<file path="src/rtl/nlfsr_seed_ctrl.sv">
// Seed sequencer for one NLFSR stage: serialises a captured seed onto d1 (LSB first),
// runs the init warm-up, then flags keystream valid and raises periodic reseed requests.
module nlfsr_seed_ctrl #(
    parameter int SEED_W          = 17,
    parameter int INIT_CYCLES     = 68,
    parameter int RESEED_INTERVAL = 0
) (
    input  logic              clk,
    input  logic              rst,
    input  logic [SEED_W-1:0] seed,
    input  logic              seed_valid,
    output logic              seed_ready,
    input  logic              abort,
    output logic              load,
    output logic              d1,
    output logic              init,
    output logic              ks_valid,
    output logic              reseed_req,
    output logic              busy
);
    localparam int MAX_SI  = (SEED_W > INIT_CYCLES) ? SEED_W : INIT_CYCLES;
    localparam int MAX_ALL = (MAX_SI > RESEED_INTERVAL) ? MAX_SI : RESEED_INTERVAL;
    localparam int CNT_W   = $clog2(MAX_ALL + 1);

    localparam logic [CNT_W-1:0] LOAD_LAST  = CNT_W'(SEED_W - 1);
    localparam logic [CNT_W-1:0] INIT_LAST  = CNT_W'(INIT_CYCLES - 1);
    localparam logic [CNT_W-1:0] RESEED_MAX = CNT_W'(RESEED_INTERVAL);
    localparam logic [CNT_W-1:0] CNT_ONE    = CNT_W'(1);

    typedef enum logic [1:0] {S_IDLE, S_LOAD, S_INIT, S_RUN} state_t;

    state_t            state_reg, state_next;
    logic [CNT_W-1:0]  phase_cnt_reg, phase_cnt_next;
    logic [CNT_W-1:0]  ks_cnt_reg, ks_cnt_next;
    logic [SEED_W-1:0] shadow_reg, shadow_next;
    logic              seed_ready_reg, seed_ready_next;
    logic              load_reg, load_next;
    logic              d1_reg, d1_next;
    logic              init_reg, init_next;
    logic              ks_valid_reg, ks_valid_next;
    logic              reseed_req_reg, reseed_req_next;
    logic              busy_reg, busy_next;
    logic              accept;

    always_ff @(posedge clk or posedge rst) begin
        if (rst) begin
            state_reg      <= S_IDLE;
            phase_cnt_reg  <= '0;
            ks_cnt_reg     <= '0;
            shadow_reg     <= '0;
            seed_ready_reg <= 1'b0;
            load_reg       <= 1'b0;
            d1_reg         <= 1'b0;
            init_reg       <= 1'b0;
            ks_valid_reg   <= 1'b0;
            reseed_req_reg <= 1'b0;
            busy_reg       <= 1'b0;
        end else begin
            state_reg      <= state_next;
            phase_cnt_reg  <= phase_cnt_next;
            ks_cnt_reg     <= ks_cnt_next;
            shadow_reg     <= shadow_next;
            seed_ready_reg <= seed_ready_next;
            load_reg       <= load_next;
            d1_reg         <= d1_next;
            init_reg       <= init_next;
            ks_valid_reg   <= ks_valid_next;
            reseed_req_reg <= reseed_req_next;
            busy_reg       <= busy_next;
        end
    end

    always_comb begin
        state_next      = state_reg;
        phase_cnt_next  = phase_cnt_reg;
        ks_cnt_next     = ks_cnt_reg;
        shadow_next     = shadow_reg;
        d1_next         = 1'b0;
        reseed_req_next = reseed_req_reg;
        accept          = seed_valid & seed_ready_reg & ~abort;

        if (abort) begin
            state_next      = S_IDLE;
            phase_cnt_next  = '0;
            ks_cnt_next     = '0;
            shadow_next     = '0;
            reseed_req_next = 1'b0;
        end else if (accept) begin
            // Bit 0 goes out on the first LOAD cycle; the shadow keeps the rest.
            state_next      = S_LOAD;
            phase_cnt_next  = '0;
            ks_cnt_next     = '0;
            shadow_next     = seed >> 1;
            d1_next         = seed[0];
            reseed_req_next = 1'b0;
        end else begin
            case (state_reg)
                S_LOAD: begin
                    if (phase_cnt_reg == LOAD_LAST) begin
                        state_next     = S_INIT;
                        phase_cnt_next = '0;
                    end else begin
                        phase_cnt_next = phase_cnt_reg + CNT_ONE;
                        d1_next        = shadow_reg[0];
                        shadow_next    = shadow_reg >> 1;
                    end
                end
                S_INIT: begin
                    if (phase_cnt_reg == INIT_LAST) begin
                        state_next     = S_RUN;
                        phase_cnt_next = '0;
                        ks_cnt_next    = '0;
                    end else begin
                        phase_cnt_next = phase_cnt_reg + CNT_ONE;
                    end
                end
                S_RUN: begin
                    // Saturating RUN-cycle count; the request is sticky until the next accept.
                    if (RESEED_INTERVAL != 0) begin
                        ks_cnt_next = (ks_cnt_reg == RESEED_MAX) ? ks_cnt_reg : ks_cnt_reg + CNT_ONE;
                        if (ks_cnt_next == RESEED_MAX) begin
                            reseed_req_next = 1'b1;
                        end
                    end
                end
                default: ;
            endcase
        end

        load_next       = (state_next == S_LOAD);
        init_next       = (state_next == S_INIT);
        ks_valid_next   = (state_next == S_RUN);
        busy_next       = (state_next == S_LOAD) || (state_next == S_INIT);
        seed_ready_next = (state_next == S_IDLE) || (state_next == S_RUN);
    end

    assign seed_ready = seed_ready_reg;
    assign load       = load_reg;
    assign d1         = d1_reg;
    assign init       = init_reg;
    assign ks_valid   = ks_valid_reg;
    assign reseed_req = reseed_req_reg;
    assign busy       = busy_reg;

endmodule
</file>
<file path="config.mk">
export PLATFORM = ihp-sg13g2
export DESIGN_NAME = nlfsr_seed_ctrl
export DESIGN_NICKNAME = d
export VERILOG_FILES = /design/src/rtl/nlfsr_seed_ctrl.sv
export SDC_FILE = /design/constraint.sdc
export NUM_CORES = 1
export LEC_CHECK = 0
export BUFFER_PORTS_ARGS = -buffer_cell sg13g2_buf_2
export CAP_MARGIN = 20
export CORE_MARGIN = 24
export CORE_UTILIZATION = 55
export CTS_CLUSTER_DIAMETER = 100
export CTS_CLUSTER_SIZE = 6
export DETAILED_ROUTE_END_ITERATION = 7
export GPL_ROUTABILITY_DRIVEN = 0
export PLACE_DENSITY = 0.87
export SYNTH_ARGS = -nofsm -noshare
export SYNTH_HDL_FRONTEND = slang
export SYNTH_SLANG_ARGS = --single-unit
</file>
<file path="constraint.sdc">
create_clock -name clk -period 1.7 [get_ports clk]
set_input_delay 0.17 -clock clk [delete_from_list [all_inputs] [get_ports clk]]
set_output_delay 0.17 -clock clk [all_outputs]
set_load 0.01 [all_outputs]
</file>
* Word-level counts from Yosys, hierarchy flattened
Cells that the tools add are included.
** Operators by class
- Muxes and demuxes :: 20
- Reduce and logical (&&, ||, !) cells :: 7
- Equality and inequality tests :: 8
- Div/mod/pow operators :: 0
- Bitwise gates (word level) :: 3
- Order comparisons :: 0
- Shifts and indexed selects :: 0
- Add/subtract/negate cells :: 1
- Multiply operators :: 0
** Operators with widths (number)
- two-way mux 17 bit :: 4
- two-way mux 7 bit :: 4
- one-hot mux 7 bit (2 select lines) :: 1
- two-way mux 2 bit :: 4
- adder 7 x 1 -> 7 bit, second input constant :: 1
- equality test 7 x 5 -> 1 bit, second input constant :: 1
- equality test 7 bit, second input constant :: 1
- equality test 2 bit, second input constant :: 3
- two-way mux 1 bit :: 6
- equality test 2 x 1 -> 1 bit, second input constant :: 2
- one-hot mux 2 bit (2 select lines) :: 1
- nonzero test 4 bit :: 1
- != test 3 bit, second input constant :: 1
- nonzero test 3 bit :: 1
- AND 1 bit :: 2
- zero test 2 bit :: 1
- logical OR 1 bit :: 2
- AND reduction 2 bit :: 1
- nonzero test 2 bit :: 1
- NOT 1 bit :: 1
** Storage, ports and cells
- Memory bits (writable) :: 0
- Register bits after elaboration :: 33
- Bits in latches :: 0
- Bits in read-only memories :: 0
- Memories kept :: 0

* Depth between registers and ports, before layout
Gate-level depths: netlist of the first run.
- Depth after elaboration :: 7
- Depth in mapped cells :: 7
- Mapped depth without buffers :: 4

* Worst setup path before layout of the first run
No wires, ideal clock.
- Path kind :: register to register
- Start point :: register seed_ready_reg (netlist: seed_ready)
- End point :: register shadow_reg[10]
- Data required time :: 1.578 ns
- Arrival :: 0.894 ns
- Setup time :: 0.122 ns
- Slack :: 0.684 ns
- Cell stages (with the launch flop) :: 8
- Clock period less this slack :: 1.016 ns
- Buffers on the path :: 3
- Cell sequence :: dfrbpq_1 -> nand2_2 -> nand2b_1 -> buf_2 -> a21o_1 -> buf_8 -> buf_16 -> mux2_1
** On the way
- Longest elaborated chain between the ends :: 4
- Elaborated cells on any way between the ends :: 7
- Those cells by class :: eq/ne (1); mux (2); bitwise (2); reduce/logical (2)
** RTL lines
- from (decl) :: line 36 : logic seed_ready_reg, seed_ready_next;
- from (signal assigned) :: line 63 : seed_ready_reg <= seed_ready_next;
- AND 1 bit (*) (2 in a row) :: line 80 : accept = seed_valid & seed_ready_reg & ~abort;
- != test 3 bit (no source line) (tied with other cells)
- AND reduction 2 bit (no source line) / two-way mux 17 bit (equally long branches)
- to (signal assigned) :: line 62 : shadow_reg <= shadow_next;
- to (decl) :: line 35 : logic [SEED_W-1:0] shadow_reg, shadow_next;
Mark *: on every way between the ends. The rest lies on a longest branch, timed or not.
A chain may end at the register's enable or synchronous reset.

* Worst setup path in the final report of the first run
- Start point :: register phase_cnt_reg[3]
- End point :: register shadow_reg[9]
** On the way
- Longest elaborated chain between the ends :: 3
** RTL lines
- from (decl) :: line 33 : logic [CNT_W-1:0] phase_cnt_reg, phase_cnt_next;
- from (signal assigned) :: line 60 : phase_cnt_reg <= phase_cnt_next;
- equality test 7 x 5 -> 1 bit :: line 99 : if (phase_cnt_reg == LOAD_LAST) begin
- != test 3 bit (no source line)
- AND reduction 2 bit (no source line)
No other way between the ends.

==> run metrics, run 1 <==
CTS Hold Buffers Added 0; setup TNS 0 ps; # clock sinks 31; reg2reg path depth 5; postcts setup bufs 0; initial antenna violation count 0; Leak 119 nW; Total Routing Usage GR 5.23%; clock skew 5.45 ps; register area 1520 µm²; routed wire length per instance 23.7 µm; Final HPWL DP 3.96 mm; Critical Path Sink Type flop; max-slew violations 0; hold path startpoint seed[0]; worst path bufs/invs 1; post-synthesis sequential area ratio 51.4%; largest cells by area after synthesis dfrbpq_1 (51%), nand2_1 (8.6%), a21oi_1 (7.7%); CP delay by family, top simple AND/OR/NAND/NOR gates; WP data required 1790 ps; Initial Util 59.5%; Max VDD drop 0.00362 V; Rows 18; Root Driver buf_4; Hold Crit Endpoint d1; unrepaired setup endpoints after global routing no; total CTS buffers 9; number of synthesized register bits 31; pwr/cell area 469 nW/µm²; worst hold path class in2reg; share of cells above drive strength 1 21.7%; multi-input logic area 1250 µm²; non-filler instance count after layout 212; PostCTS Resize Cnt 0; Synth warnings 1; drt first pass iters 4; DRC 0; worst-margin pin slew 282 ps; Max-cap violations 0; max-fanout violation count 0; R2R Path Start phase_cnt_reg[3]; final setup violation count 0; number of I/O pins 28; Layout area overhead 11.9%; die width 121 µm; via count 1293; Post-Syn Instances 170; largest net degree at the start of global routing 9; Post-synth top cells nand2_1 (35), dfrbpq_1 (31), a21oi_1 (25), mux2_1 (9), nor2_1 (8); # placed instances 202; most frequent cell after synthesis nand2_1; hold path cells 3; number of library cell types mapped by synthesis 32; final antenna-violating net count 0; final wirelength 5.02 mm; Peak Freq 0.825 GHz; Crit-path slowest cell dfrbpq_1; clk buf depth 2; Final period util 71.3%; CP peak stage delay 210 ps; H-Tree Depth 3; TritonCTS clock tree done; Die ar. 14700 µm²; Synth Net Count 191; first-pass GRT wire length 8.19 mm; number of flip-flops in the largest register 16; arrival time at the worst endpoint 1300 ps; # Taps 0; status complete, no violations; vias per inst 6.10; maximum fanout along the worst path 8; reg2reg end shadow_reg[9]; layout net count 234; Final Hold Fails 0; FILL cells 259; largest area contributor in the synthesized netlist dfrbpq_1; Core Region 4960 µm²; Tmin final 1210 ps; main flop type after synthesis dfrbpq_1; Mapped Area 2950 µm²; vias in the first global route 1371; Critical Path, Cell by Cell nor3_2 -> nand3_1 -> a21o_1 -> buf_1 -> mux2_1; clock latency on the worst-skew pair 210 ps; drt first-iter violations 98; Yosys top cell area share 51.4%; Startpoint Class flop; PortBufs 26; setup slack, reg-to-reg 490 ps; Slew HR 88.8%; Die H 121 µm; critical path class reg2reg; n_diodes 0; grt total ovfl 0; Synth Area per Inst 17.4 µm²; clock slew at reported path FFs 40 ps
worst reg2reg max path, stage delays in order, from the launching register on:
cell and delay (ps):
dfrbpq_1 210, nor3_2 150, nand3_1 190, a21o_1 180
buf_1 190, mux2_1 190
layout by cell type, fill, tap and decap left out, drive strengths merged, types with 2 or more instances in the layout:
master	count
and2	5
mux2	15
or2	2
buf	52
nor2	8
o21ai	3
nor2b	5
nand3	2
nand2b	2
nand4	5
nand2	36
nor3	2
inv	6
and3	2
a21o	2
xor2	3
a21oi	25
dfrbpq	31
power by group:
group | total, mW | internal, mW | switching (mW)
registers | 1.05 | 1.04 | 0.0159
logic | 0.139 | 0.0673 | 0.0715
clock network | 0.355 | 0.195 | 0.160
routing by layer:
layer	wire length, µm	part of all wire, %	GRT usage, %	up-vias
Metal5	0	0	0	-
Metal3	2290	46	8.56	34
Metal2	2590	52	12.7	578
Metal4	145	2.9	0.130	0
Metal1	-	-	-	681
metrics by stage:
| stage | worst slack, ps | util [%] | area (µm²) | hold WS (ps) | total power [mW] |
|---|---|---|---|---|---|
| after floorplan | 684 | - | 2950 | 273 | 1.16 |
| after global placement | 558 | 63.8 | 3170 | 294 | 1.19 |
| after detailed placement | 521 | 63.8 | 3170 | 303 | 1.20 |
| after CTS | 508 | 66.5 | 3300 | 125 | 1.55 |
| after global routing | 407 | 66.5 | 3300 | 111 | 1.61 |
| final | 488 | 66.5 | 3300 | 132 | 1.55 |
worst max-delay path by stage:
stage,from,endpoint,slack [ps],cells past startpoint
floorplan,seed_ready,shadow_reg[10],680,7
detailed placement,phase_cnt_reg[3],shadow_reg[9],520,5
global route,state_reg[1],phase_cnt_reg[6],410,6
finish,phase_cnt_reg[3],shadow_reg[9],490,5
global placement,phase_cnt_reg[3],shadow_reg[9],560,5
CTS,phase_cnt_reg[3],shadow_reg[9],510,5
final cells by class:
| class | instances | share of cell area, % |
|---|---|---|
| tie cells | 1 | 0.220 |
| inverters | 5 | 0.824 |
| flip-flops and latches | 31 | 46.0 |
| multi-input cells | 122 | 37.9 |
| repair buffers | 43 | 10.9 |
| clock inverters | 1 | 0.165 |
| clock buffers | 9 | 3.96 |
cell families (layout without fill, tap and decap cells):
group           count (synthesis)  in the layout  share of synthesized area, %
mux                            15             15                          9.59
compound gates                 31             31                          9.96
xor+xnor                        4              4                          1.97
buf+inv                        16             58                          5.90
flops                          31             31                          51.4
simple gates                   72             72                          20.9
other cells                     1              1                         0.246
(Power assumes the default switching activity.)
==> inputs of run 2 (changes only) <==
==> constraint.sdc (replaced) <==
create_clock -name clk -period 1.25 [get_ports clk]
set_input_delay 0.125 -clock clk [delete_from_list [all_inputs] [get_ports clk]]
set_output_delay 0.125 -clock clk [all_outputs]
set_load 0.01 [all_outputs]
==> run metrics, run 2 (same netlist as run 1, synthesis figures left out) <==
status complete, no violations; DP Area 3190 µm²; commonest non-fill, non-tap cell in the layout nand2_1; WP data required 1340 ps; critical path class reg2reg; die width 121 µm; fin util 67.0%; final wirelength 5.19 mm; Max VDD drop 0.00490 V; Die ar. 14700 µm²; # clock sinks 31; # placed instances 205; pre-CTS setup slack 133 ps; n_diodes 0; Critical Path Sink Type flop; worst hold path class in2reg; number of I/O pins 28; clk buf depth 2; Root Driver buf_4; routed wire length per instance 24.1 µm; layout net count 237; initial antenna violation count 0; drt first pass iters 4; Rows 18; DRT Metal2 WL 2.64 mm; clock latency on the worst-skew pair 210 ps; Initial Util 59.5%; FILL cells 244; first-pass GRT wire length 8.14 mm; # Taps 0; commonest non-fill, non-tap cells in the layout nand2_1 (35), dfrbpq_1 (31), buf_2 (28); Die H 121 µm; final setup violation count 0; Total Routing Usage GR 5.11%; Tmin final 1120 ps; Metal3 wire length 2.29 mm; Final period util 89.4%; final antenna-violating net count 0; H-Tree Depth 3; Leak 121 nW; largest net degree at the start of global routing 9; Final Cell Area 3330 µm²; Slew HR 87.3%; grt total ovfl 0; CTS Hold Buffers Added 0; maximum fanout along the worst path 6; share of cells above drive strength 1 21.9%; vias per inst 6.26; worst-margin pin slew 319 ps; max-slew violations 0; clock slew at reported path FFs 40 ps; Startpoint Class flop; Final HPWL DP 4.21 mm; drt first-iter violations 111; PostCTS Resize Cnt 0; unrepaired setup endpoints after global routing no; setup TNS 0 ps; Final Hold Fails 0; register area 1520 µm²; vias in the first global route 1313; via count 1345; multi-input logic area 1250 µm²; post-route setup slack 132 ps; DRC 0; Layout area overhead 12.7%; total CTS buffers 9; Metal4 WL 256 µm; arrival time at the worst endpoint 1210 ps; Max-cap violations 0; Peak Freq 0.895 GHz; max-fanout violation count 0; Core Region 4960 µm²; non-filler instance count after layout 215; TritonCTS clock tree done; clock skew 3.71 ps; pwr/cell area 633 nW/µm²; postcts setup bufs 0; number of flip-flops in the largest register 16; PortBufs 26
==> run 2: layout make-up <==
cell class | instances | area share (%)
flip-flops and latches | 31 | 45.7
multi-input cells | 122 | 37.6
repair buffers | 46 | 11.6
clock buffers | 9 | 3.93
inverters | 5 | 0.818
tie cells | 1 | 0.218
clock inverters | 1 | 0.164
==> run 2: final timing paths <==
path	start	slack [ps]	cells past startpoint	endpoint
worst max-delay path	phase_cnt_reg[4]	130	5	shadow_reg[7]
worst min-delay path	seed[16]	80	3	shadow_reg[15]
worst max register to register	phase_cnt_reg[4]	130	5	shadow_reg[7]
worst min register to register	shadow_reg[15]	310	2	shadow_reg[15]
max in group asynchronous	rst	760	3	ks_valid
min in group asynchronous	rst	200	2	phase_cnt_reg[5]
==> run 2: routing by layer <==
metal	vias to the layer above	track usage, %	share of wire [%]
Metal5	-	0	0
Metal3	59	7.79	44
Metal4	0	0	4.9
Metal1	688	-	-
Metal2	598	13.3	51
==> run 2: report_power, final <==
group	switching, mW	internal (mW)	total [mW]
logic	0.0998	0.0933	0.193
clock network	0.212	0.265	0.477
registers	0.0216	1.41	1.43
==> run 2: worst max-delay path: stages, from the launching register on <==
cell	delay [ps]
dfrbpq_1	230
nor2b_2	140
nand3_1	120
a21o_1	200
buf_2	150
mux2_1	160
==> run 2: per-stage QoR <==
step                total power, mW  hold slack, ps
global placement               1.63             294
finish                         2.10            77.7
global route                   2.18            67.3
floorplan                      1.58             228
CTS                            2.12            72.1
detailed placement             1.64             298
==> inputs of run 3 (changes only) <==
--- a/config.mk
+++ b/config.mk
@@ -14,6 +14,7 @@
 export DETAILED_ROUTE_END_ITERATION = 7
 export GPL_ROUTABILITY_DRIVEN = 0
 export PLACE_DENSITY = 0.87
+export RECOVER_POWER = 100
 export SYNTH_ARGS = -nofsm -noshare
 export SYNTH_HDL_FRONTEND = slang
 export SYNTH_SLANG_ARGS = --single-unit
==> constraint.sdc (replaced) <==
create_clock -name clk -period 1.25 [get_ports clk]
set_input_delay 0.125 -clock clk [delete_from_list [all_inputs] [get_ports clk]]
set_output_delay 0.125 -clock clk [all_outputs]
set_load 0.005 [all_outputs]
==> run metrics, run 3 (same netlist as run 1, synthesis figures left out) <==
Rows 18; setup slack, reg-to-reg 110 ps; drt first pass iters 4; Tmin final 1140 ps; final antenna-violating net count 0; max-fanout violation count 0; initial antenna violation count 0; clk buf depth 2; postcts setup bufs 0; PostCTS Resize Cnt 0; critical path class reg2reg; Root Driver buf_4; vias per inst 6.33; arrival time at the worst endpoint 1230 ps; largest net degree at the start of global routing 9; reg2reg path depth 5; layout net count 237; first-pass GRT wire length 8.14 mm; Die ar. 14700 µm²; n_diodes 0; Peak Freq 0.880 GHz; CTS Hold Buffers Added 0; Metal4 WL 293 µm; unrepaired setup endpoints after global routing no; reg2reg end shadow_reg[7]; Final HPWL DP 4.21 mm; total CTS buffers 9; clock latency on the worst-skew pair 210 ps; pwr/cell area 634 nW/µm²; DRT Metal2 WL 2.57 mm; Metal3 wire length 2.28 mm; Final period util 90.9%; maximum fanout along the worst path 6; clock slew at reported path FFs 40 ps; share of cells above drive strength 1 18.6%; Final Hold Fails 0; worst hold path class in2reg; DRC 0; grt total ovfl 0; # Taps 0; Layout area overhead 12.2%; Initial Util 59.5%; WP data required 1340 ps; Power, Total 2.10 mW; status complete, no violations; Startpoint Class flop; source of the critical timing path phase_cnt_reg[4]; Slew HR 88.2%; Max-cap violations 0; R2R Path Start phase_cnt_reg[4]; Critical Path Sink Type flop; H-Tree Depth 3; max-slew violations 0; fin util 66.7%; CP Capture Point shadow_reg[7]; Total Routing Usage GR 5.11%; drt first-iter violations 111; worst-margin pin slew 297 ps; final wirelength 5.15 mm; routed wire length per instance 23.9 µm; via count 1362; vias in the first global route 1313; Max VDD drop 0.00490 V; commonest non-fill, non-tap cells in the layout nand2_1 (35), dfrbpq_1 (31), a21oi_1 (25); setup TNS 0 ps; number of I/O pins 28; hold path cells 3; number of flip-flops in the largest register 16; commonest non-fill, non-tap cell in the layout nand2_1; die width 121 µm; TritonCTS clock tree done; Die H 121 µm; PortBufs 26; Leak 121 nW; clock skew 3.75 ps; Core Region 4960 µm²; final setup violation count 0; # clock sinks 31
run 3: layout make-up:
cell class,instances,area [µm²]
repair buffers,46,374
inverters,5,27.2
tie cells,1,7.26
multi-input cells,122,1250
clock inverters,1,5.44
clock buffers,9,131
flip-flops and latches,31,1520
fillers,247,1650
run 3: metal layers:
| layer | up-vias | GRT usage (%) | part of all wire [%] |
|---|---|---|---|
| Metal5 | - | 0 | 0 |
| Metal4 | 0 | 0 | 5.7 |
| Metal3 | 75 | 7.79 | 44 |
| Metal2 | 600 | 13.3 | 50 |
| Metal1 | 687 | - | - |
run 3: how the worst min path moves through the flow:
stage,start,to,slack [ps]
after CTS,seed[16],shadow_reg[15],70
final,seed[16],shadow_reg[15],80
after global routing,seed[16],shadow_reg[15],70
after global placement,shadow_reg[15],shadow_reg[15],290
after floorplan,seed[16],shadow_reg[15],230
after detailed placement,seed[16],shadow_reg[15],300
run 3: worst max-delay path, stage by stage, from the launching register on:
cell and delay, ps:
dfrbpq_1 220, nor2b_1 150, nand3_1 130, a21o_1 200, buf_2 150, mux2_1 160
run 3: through the flow:
stage / instances / area, µm² / worst slack [ps] / hold WS, ps
2_1_floorplan: 170 / 2950 / 249 / 228
3_3_place_gp: 205 / 3190 / 203 / 294
3_5_place_dp: 205 / 3190 / 133 / 298
4_1_cts: 215 / 3330 / 131 / 72.1
5_1_grt: 215 / 3310 / 33.7 / 67.3
6_report: 215 / 3310 / 114 / 77.5
run 3: report_power, final:
part	internal, mW	total [mW]	switching, mW
clock	0.265	0.477	0.213
combinational	0.0914	0.189	0.0980
sequential	1.41	1.43	0.0213
